### src/rtl/swan_mode_ctrl.sv
// ---------------------------------------------------------------------------
// swan_mode_ctrl
//
// Block-mode wrapper around an external SWAN block cipher core. Accepts a
// stream of BLOCK_SIZE-bit blocks, runs each one through the core in ECB or
// CBC mode (encrypt or decrypt), and presents the results on an output stream.
// Exactly one block is in flight at any time.
//
// Ports
//   clk, rst                     clock, asynchronous active-low reset
//   msg_start                    begin a message (honoured only when idle)
//   cfg_cbc, cfg_dec             mode select, latched at message start
//   key_in, iv_in                key and CBC IV, latched at message start
//   din/din_valid/din_last/din_ready      input block stream
//   dout/dout_valid/dout_last/dout_ready  output block stream
//   core_key/core_dec/core_inp/core_start request to the cipher core
//   core_out/core_ready          result from the cipher core (ready = pulse)
//   busy                         high whenever a message is in progress
//   blk_cnt                      blocks delivered in the current message
// ---------------------------------------------------------------------------
module swan_mode_ctrl #(
    parameter int unsigned BLOCK_SIZE = 128,
    parameter int unsigned KEY_SIZE   = 256,
    parameter int unsigned CNT_W      = 16
) (
    input  logic                  clk,
    input  logic                  rst,
    input  logic                  msg_start,
    input  logic                  cfg_cbc,
    input  logic                  cfg_dec,
    input  logic [KEY_SIZE-1:0]   key_in,
    input  logic [BLOCK_SIZE-1:0] iv_in,
    input  logic [BLOCK_SIZE-1:0] din,
    input  logic                  din_valid,
    input  logic                  din_last,
    output logic                  din_ready,
    output logic [BLOCK_SIZE-1:0] dout,
    output logic                  dout_valid,
    output logic                  dout_last,
    input  logic                  dout_ready,
    output logic [KEY_SIZE-1:0]   core_key,
    output logic                  core_dec,
    output logic [BLOCK_SIZE-1:0] core_inp,
    output logic                  core_start,
    input  logic [BLOCK_SIZE-1:0] core_out,
    input  logic                  core_ready,
    output logic                  busy,
    output logic [CNT_W-1:0]      blk_cnt
);

    localparam logic [1:0] S_IDLE    = 2'd0;
    localparam logic [1:0] S_WAIT_IN = 2'd1;
    localparam logic [1:0] S_RUN     = 2'd2;
    localparam logic [1:0] S_HOLD    = 2'd3;

    logic [1:0]            state_q,  state_d;
    logic                  cbc_q,    cbc_d;
    logic                  dec_q,    dec_d;
    logic [KEY_SIZE-1:0]   key_q,    key_d;
    logic [BLOCK_SIZE-1:0] chain_q,  chain_d;
    logic [BLOCK_SIZE-1:0] saved_q,  saved_d;
    logic                  last_q,   last_d;
    logic [BLOCK_SIZE-1:0] inp_q,    inp_d;
    logic                  start_q,  start_d;
    logic [BLOCK_SIZE-1:0] dout_q,   dout_d;
    logic [CNT_W-1:0]      cnt_q,    cnt_d;

    always_comb begin
        state_d = state_q;
        cbc_d   = cbc_q;
        dec_d   = dec_q;
        key_d   = key_q;
        chain_d = chain_q;
        saved_d = saved_q;
        last_d  = last_q;
        inp_d   = inp_q;
        start_d = 1'b0;
        dout_d  = dout_q;
        cnt_d   = cnt_q;

        case (state_q)
            S_IDLE: begin
                if (msg_start) begin
                    cbc_d   = cfg_cbc;
                    dec_d   = cfg_dec;
                    key_d   = key_in;
                    chain_d = iv_in;
                    cnt_d   = '0;
                    state_d = S_WAIT_IN;
                end
            end
            S_WAIT_IN: begin
                if (din_valid) begin
                    saved_d = din;
                    last_d  = din_last;
                    // core input is computed from din directly; it equals
                    // saved ^ chain because saved is loaded on the same edge
                    inp_d   = (cbc_q && !dec_q) ? (din ^ chain_q) : din;
                    start_d = 1'b1;
                    state_d = S_RUN;
                end
            end
            S_RUN: begin
                if (core_ready) begin
                    dout_d = (cbc_q && dec_q) ? (core_out ^ chain_q) : core_out;
                    if (cbc_q) begin
                        chain_d = dec_q ? saved_q : core_out;
                    end
                    state_d = S_HOLD;
                end
            end
            S_HOLD: begin
                if (dout_ready) begin
                    if (cnt_q != '1) begin
                        cnt_d = cnt_q + 1'b1;
                    end
                    state_d = last_q ? S_IDLE : S_WAIT_IN;
                end
            end
            default: state_d = S_IDLE;
        endcase
    end

    always_ff @(posedge clk or negedge rst) begin
        if (!rst) begin
            state_q <= S_IDLE;
            cbc_q   <= 1'b0;
            dec_q   <= 1'b0;
            key_q   <= '0;
            chain_q <= '0;
            saved_q <= '0;
            last_q  <= 1'b0;
            inp_q   <= '0;
            start_q <= 1'b0;
            dout_q  <= '0;
            cnt_q   <= '0;
        end else begin
            state_q <= state_d;
            cbc_q   <= cbc_d;
            dec_q   <= dec_d;
            key_q   <= key_d;
            chain_q <= chain_d;
            saved_q <= saved_d;
            last_q  <= last_d;
            inp_q   <= inp_d;
            start_q <= start_d;
            dout_q  <= dout_d;
            cnt_q   <= cnt_d;
        end
    end

    assign din_ready  = (state_q == S_WAIT_IN);
    assign dout_valid = (state_q == S_HOLD);
    // last flag persists after the message ends; only expose it with valid data
    assign dout_last  = (state_q == S_HOLD) && last_q;
    assign dout       = dout_q;
    assign busy       = (state_q != S_IDLE);
    assign blk_cnt    = cnt_q;
    assign core_key   = key_q;
    assign core_dec   = dec_q;
    assign core_inp   = inp_q;
    assign core_start = start_q;

endmodule
### config.mk
export PLATFORM = asap7
export DESIGN_NAME = swan_mode_ctrl
export DESIGN_NICKNAME = d
export VERILOG_FILES = /design/src/rtl/swan_mode_ctrl.sv
export SDC_FILE = /design/constraint.sdc
export NUM_CORES = 2
export LEC_CHECK = 0
export ABC_AREA = 1
export BUFFER_PORTS_ARGS = -buffer_cell BUFx2_ASAP7_75t_R
export CORE_AREA = 1 1 39.2 39.4
export CORNER = WC
export CTS_BUF_LIST = BUFx4_ASAP7_75t_R
export DETAILED_ROUTE_END_ITERATION = 10
export DIE_AREA = 0 0 40.2 40.4
export PLACE_DENSITY = 0.77
export SETUP_SLACK_MARGIN = 15.0
export SLEW_MARGIN = 30
export SYNTH_ARGS = -nofsm -noshare
export SYNTH_HDL_FRONTEND = slang
export SYNTH_SLANG_ARGS = --single-unit
### constraint.sdc
# times in ps, capacitances in fF
create_clock -name clk -period 1185 [get_ports clk]
set_input_delay 118.5 -clock clk [delete_from_list [all_inputs] [get_ports clk]]
set_output_delay 118.5 -clock clk [all_outputs]
set_load 0.5 [all_outputs]
==> summary.md <==
| Metric | Value |
|---|---|
| Worst rel slew slack | 0.214 |
| DRC viols | 0 |
| Final max-slew violation count | 0 |
| Placed Area | 729 um2 |
| N_diodes | 0 |
| Worst-path cell chain | INVx3, NOR2x2, INVx11, BUFx5, BUFx5, AOI21x1, AOI22x1, BUFx2, OAI21x1, BUFx2 |
| Synth cell types | 26 |
| Buf/Inv on CP | 6 |
| Simple-Gate Fraction of Synth Area | 0.181 |
| Flops & latches, synth | 790 |
| XOR/XNOR Fraction of Synth Area | 0.0360 |
| Final Skew | 16.9 ps |
| Worst setup path startpoint | state_q[0]$_DFFE_PN0P_ |
| Worst Setup End Kind | flip-flop |
| LEAKAGE | 8.85 uW |
| CP max stage cell | DFFASRHQNx1 |
| Clock sink count | 790 |
| Critical path class | flip-flop to flip-flop |
| Sequential element share of the synthesized area | 0.491 |
| Layout area overhead | 47.5% |
| Tcrit/Tclk final | 0.680 |
| End point of the critical path | chain_q[55]$_DFFE_PN0P_ |
| Final Wtd Congestion | 0.660 |
| Share of the synthesized area in the top cell type | 0.491 |
| Most frequent cell after synthesis | INVx1 |
| Synth Instances | 4434 |
| DR iter-0 viols | 1389 |
| Post-CTS setup buffers | 0 |
| Vias | 60.3k |
| Shortest period the worst path allows | 805 ps |
| CTS tree | done |
| Reg2reg end | chain_q[55]$_DFFE_PN0P_ |
| Crit path max fanout | 58 |
| Mean Syn Cell Area | 0.138 um2 |
| Dpl hpwl | 14900 um |
| FP Rows | 141 |
| Synth Flop Type | DFFASRHQNx1 |
| Drt pass-1 iters | 4 |
| RSZ-0062 raised after global routing | false |
| Reg2reg path depth | 10 |
| Starting Density | 0.420 |
| VDD IR max | 0.00332 V |
| CTS clock-pin slew for the worst setup and hold paths | 26 ps |
| Gr ovfl total | 0 |
| Adder-Cell Fraction of Synth Area | 0 |
| Worst endpoint required time | 1364 ps |
| Power Dens Cells | 4330 nW/um2 |
| DIE HEIGHT | 40.4 um |
| CP top delay family | buffers and inverters |
| Core ar. | 1450 um2 |
| Synth top area cells | DFFASRHQNx1 (49%), AO21x1 (11%), NOR2x1 (9.7%) |
| Final setup fails | 0 |
| FF-to-FF Start | state_q[0]$_DFFE_PN0P_ |
| Main combinational cell family by area after synthesis | compound AO/OA/AOI/OAI gates |
| Synth area leader | DFFASRHQNx1 |
| Post-synthesis cell area | 610 um2 |
| Post-route insts no fill | 8702 |
| Fin Setup TNS | 0 ps |
| Die ar. | 1620 um2 |
| CP peak stage delay | 157 ps |
| Max-cap violations | 0 |
| Worst slew pin tran | 252 ps |
| Crit path launch type | flip-flop |
| DR vias/cell | 6.93 |
| WL/cell | 2.66 um |
| CTS max path bufs | 3 |
| Post-route cell area | 899 um2 |
| Drt total wl | 23100 um |
| Hold_buf cts | 1370 |
| Worst Path Arrival | 984 ps |
| Placed cell count | 6575 |
| Worst skew pair latency | 196 ps |
| Largest net degree at the start of global routing | 82 |
| FILL cells | 5800 |
| CTS Buf Count | 148 |
| Final net count | 8893 |
| Hold Vio Cnt, Final | 0 |
| Reg2reg setup slack | 380 ps |
| Async S/R FF share, synth | 1.00 |
| GR Util All Layers | 0.157 |
| CTS root buf | BUFx4 |
| Detail Route Antenna Nets | 0 |
| Status | finished clean |
| Chip Width | 40.2 um |
| First-pass GRT wire length | 31300 um |
| H-tree levels | 4 |
| Synth cell count leaders | INVx1 (796), DFFASRHQNx1 (790), AO21x1 (780) |
| Compound-cell area share of the yosys netlist | 0.196 |
| PortBufs | 1182 |
| # IOs | 1183 |
| Maximum clock frequency | 1240 MHz |
| Share of layout cells above drive strength 1 | 0.428 |
| Ys Warns | 1 |
| Worst min-delay path category | primary input to flip-flop |
| Vias in the first global route | 52.4k |
| Cell depth of the worst setup path | 10 |
-- registers in the layout, summed over array words and instances (netlist names) --
| name | flops |
|---|---|
| saved_q | 128 |
| core_inp | 128 |
| blk_cnt | 16 |
| core_dec | 1 |
| last_q | 1 |
| dout | 128 |
| core_start | 1 |
| state_q | 2 |
| cbc_q | 1 |
| core_key | 256 |
| chain_q | 128 |
-- cells by family (layout without fill, tap and decap cells) --
| group | count (synthesis) | in the layout |
|---|---|---|
| compound gates | 1189 | 1189 |
| simple gates | 1244 | 1244 |
| flops | 790 | 790 |
| other cells | 1 | 790 |
| buf+inv | 1073 | 4199 |
| xor+xnor | 137 | 137 |
-- layout make-up --
cell class	instances	area, um2	share of cell area
Sequential cell	790	299	0.333
Clock inverter	42	2.77	0.00308
Timing Repair Buffer	3143	243	0.270
Tap cell	353	10.3	0.0114
Inverter	801	35.4	0.0394
Multi-Input combinational cell	2570	252	0.280
Clock buffer	213	21.7	0.0242
Tie cell	790	34.6	0.0384
-- worst min-delay path by stage --
stage	from	end	slack [ps]	cells past startpoint
floorplan	rst	blk_cnt[0]$_DFFE_PN0P_	90	0
global placement	dout[75]$_DFFE_PN0P_	dout[75]$_DFFE_PN0P_	102	2
detailed placement	dout[75]$_DFFE_PN0P_	dout[75]$_DFFE_PN0P_	102	2
CTS	key_in[161]	core_key[161]$_DFFE_PN0P_	-59	2
global route	core_out[103]	dout[103]$_DFFE_PN0P_	-0.7	5
finish	din[42]	core_inp[42]$_DFFE_PN0P_	24	4
-- worst min-delay path, stage by stage --
cell,delay [ps]
BUFx2,21
BUFx2,28
XOR2x2,40
AO21x1,29
-- power by group --
part | internal [uW] | total [uW] | switching [uW]
Clock | 258 | 510 | 252
Sequential | 1040 | 1280 | 245
Combinational | 1050 | 2100 | 1040
-- through the flow --
stage / worst slack [ps] / util / total power, uW / hold slack [ps]
after floorplan: 759 / - / 2440 / 90.3
after global placement: 482 / 0.500 / 2870 / 102
after detailed placement: 468 / 0.503 / 2910 / 102
after CTS: 393 / 0.588 / 3690 / -58.6
after global routing: 362 / 0.620 / 4000 / -0.676
final: 380 / 0.620 / 3890 / 24.1
-- cell usage in the layout (no fill, tap or decap), types with 2 or more instances in the layout --
cell	Yosys	final
BUFx3	56	16
INVx2	3	33
BUFx2	185	3032
BUFx4	0	215
INVx3	2	4
NAND2x1	281	281
XNOR2x2	2	2
BUFx8	0	2
BUFx6f	19	23
NOR2x2	2	3
INVx1	796	795
OAI21x1	151	151
AOI22x1	127	127
BUFx5	0	19
NOR2x1	674	673
BUFx10	0	5
BUFx12	0	2
INVx4	0	4
INVx5	0	3
AOI21x1	130	130
NAND2x2	22	22
INVx6	0	3
NAND3x1	2	2
BUFx16f	0	34
AND2x2	4	4
OR3x1	127	127
DFFASRHQNx1	790	790
XOR2x2	135	135
TIEHIx1	1	790
BUFx12f	4	8
AND3x1	131	130
AO21x1	780	779
-- metal layers --
| metal | vias to the layer above | track usage | routed length [um] |
|---|---|---|---|
| M3 | 6890 | 0.313 | 11000 |
| M2 | 31349 | 0.314 | 5920 |
| M4 | 1290 | 0.0848 | 4450 |
| M5 | 20 | 0.0671 | 1710 |
| M1 | 20738 | - | - |
| M6 | 2 | 0.000264 | 22 |
| M7 | - | 0 | 1 |
(Power assumes the default switching activity.)
